**config.mk**
```make
export PLATFORM = ihp-sg13g2
export DESIGN_NAME = usd_apu_bridge_flat
export DESIGN_NICKNAME = d
export VERILOG_FILES = /design/src/rtl/usd_bridge_pkg.sv /design/src/rtl/usd_apu_bridge_if.sv /design/src/rtl/usd_word_packer.sv /design/src/rtl/usd_apu_bridge.sv /design/src/flat_wrapper.sv
export SDC_FILE = /design/constraint.sdc
export NUM_CORES = 1
export LEC_CHECK = 0
export BUFFER_PORTS_ARGS = -buffer_cell sg13g2_buf_4
export CORE_MARGIN = 20
export CORE_UTILIZATION = 48
export CTS_BUF_LIST = sg13g2_buf_16
export CTS_CLUSTER_SIZE = 4
export DETAILED_ROUTE_END_ITERATION = 8
export GPL_ROUTABILITY_DRIVEN = 0
export PLACE_DENSITY_LB_ADDON = 0.1
export SYNTH_ARGS = -nofsm -noshare
export SYNTH_HDL_FRONTEND = slang
export SYNTH_SLANG_ARGS = --single-unit
```
**constraint.sdc**
```tcl
create_clock -name apuClk -period 5.95 [get_ports apuClk]
set_clock_uncertainty 0.2 [all_clocks]
set_input_delay 1.19 -clock apuClk [delete_from_list [all_inputs] [get_ports apuClk]]
set_output_delay 1.19 -clock apuClk [all_outputs]
set_load 0.02 [all_outputs]
```
**src/rtl/usd_bridge_pkg.sv**
```systemverilog
// ---------------------------------------------------------------------------
// usd_bridge_pkg
// Shared definitions for the APU-side micro-SD bridge:
//   - write/read FSM state encodings
//   - default values for the sync tag and the empty-FIFO read status
//   - bit offsets of the fields inside the 72-bit FIFO word and the
//     36-bit result word
// ---------------------------------------------------------------------------
package usd_bridge_pkg;

    // Write side: nothing held, or the low half of a pair is held.
    typedef enum logic {
        W_EMPTY = 1'b0,
        W_HALF  = 1'b1
    } wrState_t;

    // Read side: idle, popping, capturing FIFO dout, holding an upper half.
    typedef enum logic [1:0] {
        R_IDLE = 2'd0,
        R_POP  = 2'd1,
        R_CAP  = 2'd2,
        R_HI   = 2'd3
    } rdState_t;

    localparam logic [3:0] SYNC_TAG_DEFAULT     = 4'hA;
    localparam logic [3:0] EMPTY_STATUS_DEFAULT = 4'hF;

    // 72-bit FIFO word layout: {tag[71:64], hi[63:32], lo[31:0]}
    localparam int WORD_LO_LSB = 0;
    localparam int WORD_HI_LSB = 32;
    localparam int WORD_TAG_LSB = 64;
    localparam int HALF_WIDTH  = 32;
    localparam int TAG_WIDTH   = 8;

    // 36-bit result word layout: {status[35:32], data[31:0]}
    localparam int RESULT_STATUS_LSB = 32;
    localparam int STATUS_WIDTH      = 4;

endpackage

```
**src/rtl/usd_apu_bridge_if.sv**
```systemverilog
// ---------------------------------------------------------------------------
// usd_apu_bridge_if
// APU load/store bus seen by the micro-SD bridge.
//   Store side : wrValid, wrSel, wrLast, wrData (APU -> bridge), wrRdy (back)
//   Load side  : rdReq, rdSel (APU -> bridge),
//                rdBusy, rdValid, rdData, rdStatus (bridge -> APU)
// Modports:
//   master - the APU (drives requests, observes responses)
//   slave  - the bridge
// ---------------------------------------------------------------------------
interface usd_apu_bridge_if;

    logic        wrValid;
    logic        wrRdy;
    logic        wrSel;
    logic        wrLast;
    logic [31:0] wrData;

    logic        rdReq;
    logic        rdSel;
    logic        rdBusy;
    logic        rdValid;
    logic [31:0] rdData;
    logic [3:0]  rdStatus;

    modport master (
        output wrValid, wrSel, wrLast, wrData, rdReq, rdSel,
        input  wrRdy, rdBusy, rdValid, rdData, rdStatus
    );

    modport slave (
        input  wrValid, wrSel, wrLast, wrData, rdReq, rdSel,
        output wrRdy, rdBusy, rdValid, rdData, rdStatus
    );

endinterface

```
**src/rtl/usd_word_packer.sv**
```systemverilog
// ---------------------------------------------------------------------------
// usd_word_packer
// Write FSM of the bridge: packs 32-bit APU store words into 72-bit words
// {tag, hi, lo} and emits them to the command FIFO (sel=0) or the
// write-data FIFO (sel=1), one registered strobe per word.
//
// Ports:
//   apuClk, sysRst        clock, asynchronous active-high reset
//   wrValid/wrRdy         store handshake (accept = wrValid & wrRdy)
//   wrSel, wrLast, wrData store target, single-word flag, store word
//   cmdFifoAfull          command FIFO almost full
//   dataFifoAfull         write-data FIFO almost full
//   cmdFifoData/WrEn      packed command word and write strobe
//   cmdDataFifoData/WrEn  packed write-data word and write strobe
//
// Build option USD_BRIDGE_PARITY_EN: when defined the tag is the per-byte
// even parity of the 64 data bits (bit 64 covers byte 0) and the sequence
// counter is removed; otherwise the tag is {SYNC_TAG, seq}.
// ---------------------------------------------------------------------------
module usd_word_packer
    import usd_bridge_pkg::*;
#(
    parameter logic [3:0] SYNC_TAG = SYNC_TAG_DEFAULT
) (
    input  logic        apuClk,
    input  logic        sysRst,
    input  logic        wrValid,
    output logic        wrRdy,
    input  logic        wrSel,
    input  logic        wrLast,
    input  logic [31:0] wrData,
    input  logic        cmdFifoAfull,
    input  logic        dataFifoAfull,
    output logic [71:0] cmdFifoData,
    output logic        cmdFifoWrEn,
    output logic [71:0] cmdDataFifoData,
    output logic        cmdDataFifoWrEn
);

    wrState_t    state;
    wrState_t    stateNext;
    logic        selQ;
    logic [31:0] lowWord;

    logic        targetAfull;
    logic        accept;
    logic        emitEn;
    logic        emitSel;
    logic [63:0] emitPayload;
    logic [7:0]  emitTag;

`ifndef USD_BRIDGE_PARITY_EN
    logic [3:0]  seq;
`endif

    // Flow control follows the FIFO the current word is headed for: the live
    // wrSel when starting a word, the stored selection once a half is held.
    always_comb begin
        targetAfull = 1'b0;
        if (state == W_EMPTY) begin
            targetAfull = wrSel ? dataFifoAfull : cmdFifoAfull;
        end else begin
            targetAfull = selQ ? dataFifoAfull : cmdFifoAfull;
        end
    end

    // Held low while in reset so nothing is accepted until the FSM is clean.
    assign wrRdy  = ~sysRst & ~targetAfull;
    assign accept = wrValid & wrRdy;

    // NOTE: every signal written in this block gets a default first, so no
    // path leaves a value unassigned and no latch is inferred.
    always_comb begin
        stateNext   = state;
        emitEn      = 1'b0;
        emitSel     = selQ;
        emitPayload = {wrData, lowWord};
        unique case (state)
            W_EMPTY: begin
                if (accept) begin
                    if (wrLast) begin
                        emitEn      = 1'b1;
                        emitSel     = wrSel;
                        emitPayload = {32'h0, wrData};
                    end else begin
                        stateNext = W_HALF;
                    end
                end
            end
            W_HALF: begin
                // wrSel/wrLast are ignored here; the pair completes on the
                // channel chosen by its first word.
                if (accept) begin
                    emitEn    = 1'b1;
                    stateNext = W_EMPTY;
                end
            end
            default: stateNext = W_EMPTY;
        endcase
    end

    always_comb begin
        emitTag = '0;
`ifdef USD_BRIDGE_PARITY_EN
        for (int i = 0; i < TAG_WIDTH; i++) begin
            emitTag[i] = ^emitPayload[8*i +: 8];
        end
`else
        emitTag = {SYNC_TAG, seq};
`endif
    end

    // NOTE: sequential state is updated with non-blocking assignments only,
    // so every register samples pre-edge values regardless of block order.
    // NOTE: the held half-word and selection are reset too, so a reset in
    // the middle of a pair can never leak stale data into a later word.
    always_ff @(posedge apuClk or posedge sysRst) begin
        if (sysRst) begin
            state           <= W_EMPTY;
            selQ            <= 1'b0;
            lowWord         <= '0;
            cmdFifoData     <= '0;
            cmdFifoWrEn     <= 1'b0;
            cmdDataFifoData <= '0;
            cmdDataFifoWrEn <= 1'b0;
`ifndef USD_BRIDGE_PARITY_EN
            seq             <= '0;
`endif
        end else begin
            state           <= stateNext;
            cmdFifoWrEn     <= emitEn & ~emitSel;
            cmdDataFifoWrEn <= emitEn & emitSel;

            if ((state == W_EMPTY) && accept && !wrLast) begin
                lowWord <= wrData;
                selQ    <= wrSel;
            end

            if (emitEn) begin
                if (emitSel) begin
                    cmdDataFifoData <= {emitTag, emitPayload};
                end else begin
                    cmdFifoData <= {emitTag, emitPayload};
                end
`ifndef USD_BRIDGE_PARITY_EN
                seq <= seq + 4'd1;
`endif
            end
        end
    end

endmodule

```
**src/rtl/usd_apu_bridge.sv**
```systemverilog
// ---------------------------------------------------------------------------
// usd_apu_bridge
// APU-side front end of the micro-SD controller (apuClk domain).
// Store path: usd_word_packer packs 32-bit stores into 72-bit words for the
// command FIFO and the write-data FIFO.
// Load path: a read FSM pops the 36-bit result FIFO or the 72-bit read-data
// FIFO and returns 32-bit words with a 4-bit status. A read-data word is
// returned in two loads: the low half after the pop, the upper half from a
// holding register on the next rdSel=1 load.
//
// Ports:
//   apuClk, sysRst           clock, asynchronous active-high reset
//   apu (slave modport)      APU store/load bus
//   cmdFifoData/WrEn/Afull   command FIFO write side
//   cmdDataFifoData/WrEn     write-data FIFO write side
//   dataFifoAfull            write-data FIFO almost full
//   resultFifoData/RdEn      result FIFO dout and pop
//   resultPending            result FIFO not empty
//   resultDataFifoData/RdEn  read-data FIFO dout and pop
//   resultDataEmpty          read-data FIFO empty
//
// Build option USD_BRIDGE_PARITY_EN selects parity tags in the packed words
// (see usd_word_packer).
// ---------------------------------------------------------------------------
module usd_apu_bridge
    import usd_bridge_pkg::*;
#(
    parameter logic [3:0] SYNC_TAG     = SYNC_TAG_DEFAULT,
    parameter logic [3:0] EMPTY_STATUS = EMPTY_STATUS_DEFAULT
) (
    input  logic                 apuClk,
    input  logic                 sysRst,
    usd_apu_bridge_if.slave      apu,
    output logic [71:0]          cmdFifoData,
    output logic                 cmdFifoWrEn,
    input  logic                 cmdFifoAfull,
    output logic [71:0]          cmdDataFifoData,
    output logic                 cmdDataFifoWrEn,
    input  logic                 dataFifoAfull,
    input  logic [35:0]          resultFifoData,
    output logic                 resultFifoRdEn,
    input  logic                 resultPending,
    input  logic [71:0]          resultDataFifoData,
    output logic                 resultDataFifoRdEn,
    input  logic                 resultDataEmpty
);

    // ---------------- write side ----------------
    usd_word_packer #(
        .SYNC_TAG (SYNC_TAG)
    ) uPacker (
        .apuClk          (apuClk),
        .sysRst          (sysRst),
        .wrValid         (apu.wrValid),
        .wrRdy           (apu.wrRdy),
        .wrSel           (apu.wrSel),
        .wrLast          (apu.wrLast),
        .wrData          (apu.wrData),
        .cmdFifoAfull    (cmdFifoAfull),
        .dataFifoAfull   (dataFifoAfull),
        .cmdFifoData     (cmdFifoData),
        .cmdFifoWrEn     (cmdFifoWrEn),
        .cmdDataFifoData (cmdDataFifoData),
        .cmdDataFifoWrEn (cmdDataFifoWrEn)
    );

    // ---------------- read side ----------------
    rdState_t    rdState;
    rdState_t    rdStateNext;
    logic        reqSel;
    logic [31:0] hiWord;
    logic        hiValid;

    logic        selEmpty;
    logic        startPop;
    logic        respondEmpty;
    logic        respondHi;

    logic        rdValidQ;
    logic [31:0] rdDataQ;
    logic [3:0]  rdStatusQ;

    // The read-data tag byte is not returned to the APU.
    logic        unusedTag;
    assign unusedTag = ^resultDataFifoData[WORD_TAG_LSB +: TAG_WIDTH];

    // The held upper half is represented by R_HI, so the busy flag covers it.
    assign hiValid     = (rdState == R_HI);
    assign apu.rdBusy  = (rdState != R_IDLE) || hiValid;
    assign selEmpty    = apu.rdSel ? resultDataEmpty : ~resultPending;

    always_comb begin
        rdStateNext        = rdState;
        resultFifoRdEn     = 1'b0;
        resultDataFifoRdEn = 1'b0;
        startPop           = 1'b0;
        respondEmpty       = 1'b0;
        respondHi          = 1'b0;
        unique case (rdState)
            R_IDLE: begin
                if (apu.rdReq) begin
                    if (selEmpty) begin
                        respondEmpty = 1'b1;
                    end else begin
                        startPop    = 1'b1;
                        rdStateNext = R_POP;
                    end
                end
            end
            R_POP: begin
                // Single-cycle pop; dout is valid one cycle later in R_CAP.
                resultFifoRdEn     = ~reqSel;
                resultDataFifoRdEn = reqSel;
                rdStateNext        = R_CAP;
            end
            R_CAP: begin
                rdStateNext = reqSel ? R_HI : R_IDLE;
            end
            R_HI: begin
                // Only a read-data load can drain the held half; result
                // loads are dropped until it has been returned.
                if (apu.rdReq && apu.rdSel) begin
                    respondHi   = 1'b1;
                    rdStateNext = R_IDLE;
                end
            end
            default: rdStateNext = R_IDLE;
        endcase
    end

    always_ff @(posedge apuClk or posedge sysRst) begin
        if (sysRst) begin
            rdState   <= R_IDLE;
            reqSel    <= 1'b0;
            hiWord    <= '0;
            rdValidQ  <= 1'b0;
            rdDataQ   <= '0;
            rdStatusQ <= '0;
        end else begin
            rdState  <= rdStateNext;
            rdValidQ <= 1'b0;

            if (startPop) begin
                reqSel <= apu.rdSel;
            end

            if (respondEmpty) begin
                rdValidQ  <= 1'b1;
                rdDataQ   <= '0;
                rdStatusQ <= EMPTY_STATUS;
            end

            if (rdState == R_CAP) begin
                rdValidQ <= 1'b1;
                if (reqSel) begin
                    rdDataQ   <= resultDataFifoData[WORD_LO_LSB +: HALF_WIDTH];
                    hiWord    <= resultDataFifoData[WORD_HI_LSB +: HALF_WIDTH];
                    rdStatusQ <= '0;
                end else begin
                    rdDataQ   <= resultFifoData[WORD_LO_LSB +: HALF_WIDTH];
                    rdStatusQ <= resultFifoData[RESULT_STATUS_LSB +: STATUS_WIDTH];
                end
            end

            if (respondHi) begin
                rdValidQ  <= 1'b1;
                rdDataQ   <= hiWord;
                rdStatusQ <= '0;
            end
        end
    end

    assign apu.rdValid  = rdValidQ;
    assign apu.rdData   = rdDataQ;
    assign apu.rdStatus = rdStatusQ;

endmodule

```
**src/flat_wrapper.sv**
```systemverilog
// flat-port wrapper written by rule: the top's interface ports become plain ports
module usd_apu_bridge_flat import usd_bridge_pkg::*;
#(
    parameter logic [3:0] SYNC_TAG     = SYNC_TAG_DEFAULT,
    parameter logic [3:0] EMPTY_STATUS = EMPTY_STATUS_DEFAULT
)
  (apuClk, sysRst, cmdFifoData, cmdFifoWrEn, cmdFifoAfull, cmdDataFifoData, cmdDataFifoWrEn, dataFifoAfull, resultFifoData, resultFifoRdEn, resultPending, resultDataFifoData, resultDataFifoRdEn, resultDataEmpty, apu_wrValid, apu_wrSel, apu_wrLast, apu_wrData, apu_rdReq, apu_rdSel, apu_wrRdy, apu_rdBusy, apu_rdValid, apu_rdData, apu_rdStatus);
  usd_apu_bridge_if apu_i ();
  input  logic apuClk;
  input  logic sysRst;
  output logic [71:0] cmdFifoData;
  output logic cmdFifoWrEn;
  input  logic cmdFifoAfull;
  output logic [71:0] cmdDataFifoData;
  output logic cmdDataFifoWrEn;
  input  logic dataFifoAfull;
  input  logic [35:0] resultFifoData;
  output logic resultFifoRdEn;
  input  logic resultPending;
  input  logic [71:0] resultDataFifoData;
  output logic resultDataFifoRdEn;
  input  logic resultDataEmpty;
  input wire logic [$bits(apu_i.wrValid)-1:0] apu_wrValid;
  input wire logic [$bits(apu_i.wrSel)-1:0] apu_wrSel;
  input wire logic [$bits(apu_i.wrLast)-1:0] apu_wrLast;
  input wire logic [$bits(apu_i.wrData)-1:0] apu_wrData;
  input wire logic [$bits(apu_i.rdReq)-1:0] apu_rdReq;
  input wire logic [$bits(apu_i.rdSel)-1:0] apu_rdSel;
  output wire logic [$bits(apu_i.wrRdy)-1:0] apu_wrRdy;
  output wire logic [$bits(apu_i.rdBusy)-1:0] apu_rdBusy;
  output wire logic [$bits(apu_i.rdValid)-1:0] apu_rdValid;
  output wire logic [$bits(apu_i.rdData)-1:0] apu_rdData;
  output wire logic [$bits(apu_i.rdStatus)-1:0] apu_rdStatus;
  assign apu_i.wrValid = apu_wrValid;
  assign apu_i.wrSel = apu_wrSel;
  assign apu_i.wrLast = apu_wrLast;
  assign apu_i.wrData = apu_wrData;
  assign apu_i.rdReq = apu_rdReq;
  assign apu_i.rdSel = apu_rdSel;
  assign apu_wrRdy = apu_i.wrRdy;
  assign apu_rdBusy = apu_i.rdBusy;
  assign apu_rdValid = apu_i.rdValid;
  assign apu_rdData = apu_i.rdData;
  assign apu_rdStatus = apu_i.rdStatus;
  usd_apu_bridge #(.SYNC_TAG(SYNC_TAG), .EMPTY_STATUS(EMPTY_STATUS)) u_core (.apuClk(apuClk), .sysRst(sysRst), .apu(apu_i), .cmdFifoData(cmdFifoData), .cmdFifoWrEn(cmdFifoWrEn), .cmdFifoAfull(cmdFifoAfull), .cmdDataFifoData(cmdDataFifoData), .cmdDataFifoWrEn(cmdDataFifoWrEn), .dataFifoAfull(dataFifoAfull), .resultFifoData(resultFifoData), .resultFifoRdEn(resultFifoRdEn), .resultPending(resultPending), .resultDataFifoData(resultDataFifoData), .resultDataFifoRdEn(resultDataFifoRdEn), .resultDataEmpty(resultDataEmpty));
endmodule
```
==> results of run 1 <==
[metrics by stage]
stage | cells | worst slack (ns)
global route | 1326 | 2.684
floorplan | 868 | 0.1272
finish | 1326 | 2.811
CTS | 1326 | 2.796
global placement | 1244 | 2.552
detailed placement | 1244 | 2.535
[cells in the mapped netlist (all sizes together)]
cell type and count:
and3 1, a22oi 33, nor2b 7, xnor2 3
a221oi 4, mux2 204, nor2 16, nand4 32
buf 69, inv 71, a21oi 3, and2 37
nand2b 5, or3 1, nand3 1, or2 2
nand2 7, nor3 6, o21ai 76, dfrbpq 250
tielo 1, nor4 3, a21o 33
[per-layer routing]
metal	global-route usage [%]	wire, um	vias to the layer above
Metal1	-	-	4134
Metal2	23.33	23240	3640
Metal3	16.50	20760	86
Metal4	0	746	0
Metal5	0	0	-
[where the power goes]
group / internal [uW] / total, uW / switching [uW]
clock network: 1970 / 2650 / 679
logic: 832 / 1550 / 717
registers: 3140 / 3380 / 243
[cells by family after synthesis]
kind of cell / after synthesis
mux: 204
buf+inv: 140
simple gates: 118
compound gates: 149
xor+xnor: 3
other cells: 1
flops: 250
[registers in the layout, indices dropped and copies added, names as in the netlist, 2 cells and up]
signal	count
u_core.apu.rdData	32
u_core.apu.rdStatus	4
u_core.hiWord	32
u_core.rdState	2
u_core.uPacker.cmdDataFifoData	69
u_core.uPacker.cmdFifoData	69
u_core.uPacker.lowWord	32
u_core.uPacker.seq	4
[worst max path at each step]
stage | startpoint | to | slack, ns
2_1_floorplan | sysRst | u_core.apu.rdData[0] | 0.13
3_3_place_gp | sysRst | u_core.uPacker.cmdFifoData[18] | 2.55
3_5_place_dp | sysRst | u_core.uPacker.cmdFifoData[19] | 2.53
4_1_cts | apu_wrSel | apu_wrRdy | 2.80
5_1_grt | sysRst | u_core.uPacker.cmdFifoData[20] | 2.68
6_report | apu_wrSel | apu_wrRdy | 2.81
[cells in the final DEF (no fill, tap or decap), types with 15 or more instances in the layout]
cell,instances
mux2_1,204
buf_16,81
a21o_1,33
a22oi_1,33
buf_4,325
and2_1,37
dfrbpq_1,250
nand4_1,32
o21ai_1,76
buf_1,120
nor2_1,15
inv_1,71
[critical path, stage by stage]
cell	delay, ns
buf_4	0.08
mux2_1	0.10
mux2_1	0.18
nor2_1	0.08
buf_4	0.12
[final cells by class]
cell class	count	area [sq um]
sequential	250	12250
fill	1732	12240
multi-input combinational	474	6412
timing repair buffer	445	5588
clock buffer	81	3674
inverter	71	386.5
tie	4	29.03
clock inverter	1	7.258
==> metrics.txt, run 1 <==
status finished with violations; failing checks max-fanout violations; Port Buf Inserts 325; flop-to-flop setup slack 3.51 ns; Max FO, Critical Path 5; initial core utilization around half; post-layout minimum cycle time between 3 and 4 ns; core area 40580 sq um; Die Wd ~240 um; largest net degree at the start of global routing 17; n_taps 0; CTS resizes 0; xor-xnor portion of the synthesized cell area less than 1%; largest family of logic cells by synthesized area multiplexers; WHS Endpoint u_core.uPacker.cmdDataFifoData[51]; CTS HTree Levels 4; worst-case vdd ir drop 4.684 mV; GRT Total Usage approximately a tenth; post-synthesis sequential area ratio roughly three fifths; final WL ~45000 um; Cell variety after synth 29; Cells on Worst Hold Path 2; worst hold-check slack between 0.09 and 0.1 ns; first-pass GRT wire length ~66000 um; die area around 60000 sq um; postcts setup bufs 0; Die Height 243.0 um; vias in the first global route 8791; Critical R2R Capture u_core.uPacker.cmdFifoData[18]; final hold viol count 0; Leakage between 1 and 1.5 uW; crit share post-route roughly 53%; design area 28340 sq um; Compound-Gate Fraction of Synth Area 7.842%; Required @ worst endpoint around 4.6 ns; Total Power roughly 7600 uW; Synth top area share between 60 and 70%; antenna viol nets, final 0; Clock Root Buffer buf_16; hold_sp u_core.uPacker.cmdDataFifoData[51]; number of synthesis warnings 1; share of cells above drive strength 1 approximately 31%; pins over their fanout limit 1; Critical Path AT about 1.8 ns; fin nets roughly 1500; RSZ-0062 raised after global routing no; DP Area between 20000 and 25000 sq um; number of vias in the routed layout between 7000 and 8000; I/O Pins roughly 340; Worst-Margin Slew 0.5603 ns; Clock Latency Late Sink ~0.3 ns; grt ovf 0; Crit. End Element output pin; Syn-to-layout area delta 43.23%; worst-case reg-to-reg path depth 9; register bit total from synthesis between 200 and 300; clk buf depth 3; Cells after Synth around 870; Worst Hold Class flip-flop to flip-flop; final slew viol count 0; # setup viols final 0; drt first pass iters 4; Max-Slew Margin vs Limit ~78%; area share of and/or/nand/nor cells after synthesis under 10%; DR vias/cell between 5 and 6; f_max between 0.3 and 0.4 GHz; num rows 53; hold_buf cts 0; Clock Sink Count 250; Finished Core Util a little over two thirds; Post-Syn Area around 20000 sq um; HPWL after DPL ~35000 um; TNS Setup 0 ns; routed len/inst around 34 um; Worst Setup Path Type input pin to output pin; # DRC 0; cell taking the most area after synthesis dfrbpq_1; Mapped Avg Cell Area ~23 sq um; worst r2r src u_core.uPacker.state; CTS clk-pin slew, worst paths around 0.02 ns; n_diodes 0; startpoint types input pin; CTS buffer count 80; most area-consuming cells after synthesis dfrbpq_1 (62%), mux2_1 (19%), o21ai_1 (3.5%); pwr dens approximately 270 nW/um^2; mux share of post-synthesis cell area between 10% and 20%; initial DRC count roughly 310; CTS tree done; Max Cap Viol 0; initial antenna violation count 0
(Power assumes the default switching activity.)
==> run 2: changes to the inputs <==
clock period = 2.6 ns   (was 5.95 ns; I/O delays follow)
==> run 2 against run 1 <==
  * The run still ends with max-fanout violations unresolved
  * Critical path depth increased by 2
  * First-iteration DRC count rose by 3.5%
  * Power up 130%
  * Clock power is 130% higher
  * Global-route usage is 0.27 points higher
  * Wire length rose by 1.6%
  * Count of clock-buffer cells in the layout unchanged
  * Critical endpoint is now u_core.uPacker.lowWord[13]
  * Highest routed layer unchanged
==> metrics.txt, run 2 (synthesized netlist as in run 1, its figures left out) <==
RSZ-0062 raised after global routing no; Metal3 WL 21180 um (+2.0%); share of cells above drive strength 1 31.64% (+0.72 points); Die Height 243.0 um (unchanged); commonest cells after routing, fill and taps aside buf_4 (327), dfrbpq_1 (250), mux2_1 (204); final hold viol count 0 (unchanged); grt ovf 0 (unchanged); Max Cap Viol 0 (unchanged); pwr dens 610.3 nW/um^2 (+130%); die area 59070 sq um (unchanged); first-pass GRT wire length 67410 um (+2.5%); Max FO, Critical Path 8 (+3); final WL 45460 um (+1.6%); initial DRC count 324 (+3.5%); # setup viols final 0 (unchanged); number of vias in the routed layout 7903 (+0.55%); pins over their fanout limit 1 (unchanged); Leakage 1.055 uW (-0.42%); final slew viol count 0 (unchanged); combinational share of power 20.5% (about the same); Worst-Margin Slew 0.3264 ns (-0.2339 ns); Max-Slew Margin vs Limit 86.98% (+9.3 points); initial antenna violation count 0 (unchanged); crit share post-route between 70% and 80%; Finished Core Util 70.14% (+0.29 points); Net Sw Frac 21.68% (+0.060 points); Required @ worst endpoint 2.58 ns (-1.98 ns); most common cell after layout, fill and taps aside buf_4; f_max 0.5227 GHz; switching power 3766 uW (+130%); fin nets 1488 (+0.74%); Clock Sink Count 250 (unchanged); CTS HTree Levels 4 (unchanged); initial core utilization 48.77% (unchanged); DR vias/cell 5.911 (-0.28%); largest net degree at the start of global routing 17 (unchanged); post-layout minimum cycle time between 1.5 and 2 ns; core area 40580 sq um (unchanged); CTS clk-pin slew, worst paths 0.02 ns (about the same); hold_buf cts 0 (unchanged); Flop pwr share 44.6% (about the same); Clock Latency Late Sink 0.30 ns (about the same); postcts setup bufs 0 (unchanged); TNS Setup 0 ns (unchanged); num rows 53 (unchanged); GRT Total Usage 10.06% (+0.27 points); Port Buf Inserts 325 (unchanged); CTS buffer count 80 (unchanged); clock power share 34.9% (about the same); Worst Hold Class flip-flop to flip-flop; vias in the first global route 8888 (+1.1%); Crit. End Element flip-flop; drt first pass iters 4 (unchanged); Die Wd 243.0 um (unchanged); # DRC 0 (unchanged); worst-case vdd ir drop 9.535 mV (+100%); wl on Metal2 23680 um (+1.9%); HPWL after DPL 35530 um (+1.1%); I/O Pins 338 (unchanged); Metal4 routed wirelength 596 um (-20%); startpoint types input pin; worst hold-check slack 0.08527 ns (-0.01010 ns); clk buf depth 3 (unchanged); n_taps 0 (unchanged); Worst Setup Path Type input pin to flip-flop; failing checks max-fanout violations; status finished with violations; CTS tree done; antenna viol nets, final 0 (unchanged); CTS resizes 0 (unchanged); n_diodes 0 (unchanged); biggest regs u_core.uPacker.cmdDataFifoData (69), u_core.uPacker.cmdFifoData (69); Clock Root Buffer buf_16; Syn-to-layout area delta 43.83%; Int Power 13600 uW (+130%); Critical Path AT 1.89 ns (+0.14 ns); routed len/inst 34.00 um (+0.76%)
==> run 2: changes by cell type in the layout (fill, tap and decap cells not counted), sizes merged <==
| cell | previous run | this run |
|---|---|---|
| buf | 526 | 537 |
==> run 2: area by class of cell <==
| type | instances | area, sq um |
|---|---|---|
| Clock buffer | 81 | 3674 |
| Multi-Input combinational cell | 474 | 6412 |
| Tie cell | 4 | 29.03 |
| Sequential cell | 250 | 12250 |
| Timing Repair Buffer | 456 | 5701 |
| Inverter | 71 | 391.9 |
| Fill cell | 1734 | 12120 |
| Clock inverter | 1 | 7.258 |
==> run 2: layer usage <==
metal	up-vias	GRT usage, %	share of wire [%]
Metal5	-	0	0
Metal1	4175	-	-
Metal4	0	0	1.3
Metal2	3641	23.92	52
Metal3	87	17.00	47
==> run 2: path summary, 6_finish.rpt <==
check	slack, ns	from	cells after the start	to
setup / recovery	0.69	sysRst	7	u_core.uPacker.lowWord[13]
hold / removal	0.09	u_core.uPacker.seq[3]	1	u_core.uPacker.seq[3]
setup reg to reg	0.77	u_core.uPacker.state	6	u_core.uPacker.cmdDataFifoData[31]
hold reg to reg	0.09	u_core.uPacker.seq[3]	1	u_core.uPacker.seq[3]
max in group asynchronous	1.22	sysRst	6	u_core.apu.rdData[13]
min in group asynchronous	0.40	sysRst	3	u_core.uPacker.cmdDataFifoData[67]
==> run 2: critical path, stage by stage <==
cell and delay, ns:
buf_4 0.07, nand2b_1 0.23, buf_1 0.17, nor4_1 0.29
buf_2 0.23, buf_1 0.18, mux2_1 0.20
==> run 2: per-stage QoR <==
step	cells	setup WS [ns]	power [uW]	instance area [sq um]
global route	1337	0.6038	17970	28460
detailed placement	1255	0.3983	11370	24780
finish	1337	0.6870	17370	28460
global placement	1255	0.4102	11310	24780
floorplan	868	0.5728	9491	19820
CTS	1337	0.7153	17480	28460
==> run 2: power groups by stage <==
stage	clock network, uW	logic, uW	registers, uW
after global routing	6260	3840	7870
final	6050	3560	7750
after detailed placement	0	3600	7770
after CTS	6090	3620	7760
after global placement	0	3560	7750
after floorplan	0	1350	8150
==> run 3: changes to the inputs <==
ABC_AREA = 1   (was not set)
clock period = 1.75 ns   (was 2.6 ns; I/O delays follow)
==> run 3 against run 2 <==
  * The flow still finishes with violations (max-fanout violations)
  * Worst setup slack got worse by 0.66 ns
  * Register-to-register slack worse by 0.74 ns
  * Via count up 31%
  * Synthesized cell count rose by 41%
  * First-iteration DRC count grew 72%
  * Critical path type is now flip-flop to flip-flop
  * Highest routed layer unchanged
==> metrics.txt, run 3 <==
RSZ-0062 raised after global routing yes; vias in the first global route 10709 (+20%); Leakage 1.010 uW (-4.2%); DP Cell Count 1663 (+33%); GRT Total Usage 10.84% (+0.78 points); hold_sp apu_wrData[25]; pwr dens 915.1 nW/um^2 (+50%); Die Wd 248.5 um (+2.2%); Layout Cells excl Fill 1787 (+34%); Critical R2R Capture u_core.uPacker.cmdFifoData[4]; Syn-to-layout area delta 50.86%; worst-case vdd ir drop 15.80 mV (+66%); final hold viol count 0 (unchanged); grt ovf 0 (unchanged); register bit total from synthesis 250 (unchanged); Worst Setup Path Type flip-flop to flip-flop; status finished with violations; Clock Root Buffer buf_16; worst-case reg-to-reg path depth 13 (+7); Critical Path AT 1.70 ns (-0.19 ns); antenna viol nets, final 0 (unchanged); Max Cap Viol 0 (unchanged); final WL 52260 um (+15%); Worst Hold Class input pin to flip-flop; failing checks max-fanout violations; post-layout minimum cycle time about 1.7 ns; routed len/inst 29.24 um (-14%); flop-to-flop setup slack 0.03 ns (-0.74 ns); initial DRC count 556 (+72%); design area 31480 sq um (+11%); largest net degree at the start of global routing 17 (unchanged); cells along the critical path nand2_2, nand3_1, nand2_2, buf_1, nor2_2, nand3_1, nand2_1, nand3_1, buf_2, buf_4, buf_4, nand2_1, nand2_1; Die Height 248.5 um (+2.2%); fin nets 1938 (+30%); DP Area 26660 sq um (+7.6%); core area 42520 sq um (+4.8%); Synth top area share 58.70% (-3.2 points); f_max between 0.5 and 0.6 GHz; initial antenna violation count 0 (unchanged); initial core utilization 49.07% (+0.30 points); Cell variety after synth 25 (-14%); Cells after Synth 1222 (+41%); number of vias in the routed layout 10335 (+31%); most common cell in the netlist nand2_1; Clock Sink Count 250 (unchanged); CTS HTree Levels 4 (unchanged); most common cell after layout, fill and taps aside buf_4; drt first pass iters 5 (+1); # DRC 0 (unchanged); commonest cells after routing, fill and taps aside buf_4 (348), nand2_1 (345), dfrbpq_1 (249); final slew viol count 0 (unchanged); Max FO, Critical Path 8 (unchanged); Post-Syn Area 20870 sq um (+5.4%); n_diodes 0 (unchanged); share of cells above drive strength 1 29.88% (-1.8 points); biggest cell delay along the critical path 0.22 ns (-0.07 ns); clk buf depth 3 (unchanged); CTS tree done; crit share post-route between 90% and 100%; first-pass GRT wire length 77180 um (+15%); DR vias/cell 5.783 (-2.2%); setup slack after layout 0.02904 ns (-0.6579 ns); Main synth FF type dfrbpq_1; Clock Latency Late Sink 0.30 ns (about the same); pins over their fanout limit 1 (unchanged); Finished Core Util 74.03% (+3.9 points); worst r2r src u_core.uPacker.selQ; Port Buf Inserts 325 (unchanged); most area-consuming cells after synthesis dfrbpq_1 (59%), nand2_1 (13%), nand3_1 (7.7%); cell taking the most area after synthesis dfrbpq_1; Cells on Worst Hold Path 3 (+2); number of synthesis warnings 1 (unchanged); startpoint types flip-flop; CTS clk-pin slew, worst paths 0.02 ns (about the same); # setup viols final 0 (unchanged); n_taps 0 (unchanged); Crit. End Element flip-flop; slowest CP cell dfrbpq_1; synth cell count leaders nand2_1 (381), dfrbpq_1 (250), nand3_1 (178); Worst-Margin Slew 0.2563 ns (-0.07011 ns); biggest regs u_core.uPacker.cmdDataFifoData (69), u_core.uPacker.cmdFifoData (69); num rows 54 (+1.9%); die area 61750 sq um (+4.5%); CTS buffer count 80 (unchanged); Setup WS pre-CTS -0.1147 ns (-0.5130 ns); Mapped Avg Cell Area 17.07 sq um (-25%); Max-Slew Margin vs Limit 89.78% (+2.8 points); WHS Endpoint u_core.uPacker.lowWord[25]; worst hold-check slack 0.05250 ns (-0.03277 ns); HPWL after DPL 40520 um (+14%); I/O Pins 338 (unchanged); post-synthesis sequential area ratio 58.70% (-3.2 points); Required @ worst endpoint 1.73 ns (-0.85 ns)
[run 3: through the flow]
stage,TNS (ns),total power (uW)
CTS,0,28610
floorplan,-0.9024,15860
finish,0,28800
global route,-6.196,29990
global placement,-4.891,19320
detailed placement,-7.566,19480
[run 3: final cells by class]
cell class	instances	area (sq um)
Clock buffer	81	3674
Inverter	78	455.4
Multi-Input combinational cell	793	7317
Timing Repair Buffer	580	7746
Sequential cell	250	12250
Fill cell	1826	11040
Clock inverter	1	7.258
Tie cell	4	29.03
[run 3: worst max-delay path by stage]
stage	end	startpoint	depth (start not counted)	slack (ns)
after floorplan	u_core.uPacker.cmdDataFifoData[0]	sysRst	12	-0.03
after global placement	u_core.uPacker.cmdFifoData[23]	apu_wrSel	10	-0.10
after detailed placement	u_core.uPacker.cmdDataFifoData[59]	apu_wrSel	13	-0.11
after CTS	u_core.uPacker.cmdDataFifoData[25]	u_core.uPacker.selQ	9	0.03
after global routing	u_core.uPacker.cmdFifoData[4]	u_core.uPacker.state	14	-0.13
final	u_core.uPacker.cmdFifoData[4]	u_core.uPacker.selQ	13	0.03
[run 3: critical path, delay by kind of cell, from the launching register on]
kind | cells | cell delay [ns]
AND/OR/NAND/NOR | 9 | 0.77
buffers and inverters | 4 | 0.41
flip-flops | 1 | 0.22
[run 3: what timing repair did]
item	CTS	global route
hold buffers	0	34
resized for setup	0	79
setup endpoints to repair	0	169
setup buffers	0	9
hold endpoints to repair	0	34
[run 3: routing by layer]
layer	global-route usage (%)	routed length [um]
Metal2	27.45	28780
Metal5	0	0
Metal4	0.1136	957
Metal3	16.96	22510
[run 3: cells by family after synthesis]
group           share of synthesized area, %
buf+inv                                6.879
other cells                          0.03478
xor+xnor                              0.2087
flops                                  58.70
simple gates                           22.13
compound gates                         6.394
mux                                    5.653
[run 3: where the power goes]
| part | total, uW | switching (uW) | internal, uW |
|---|---|---|---|
| Combinational | 7570 | 3860 | 3710 |
| Clock | 9050 | 2350 | 6690 |
| Sequential | 12200 | 986 | 11200 |
| Total | 28800 | 7200 | 21600 |
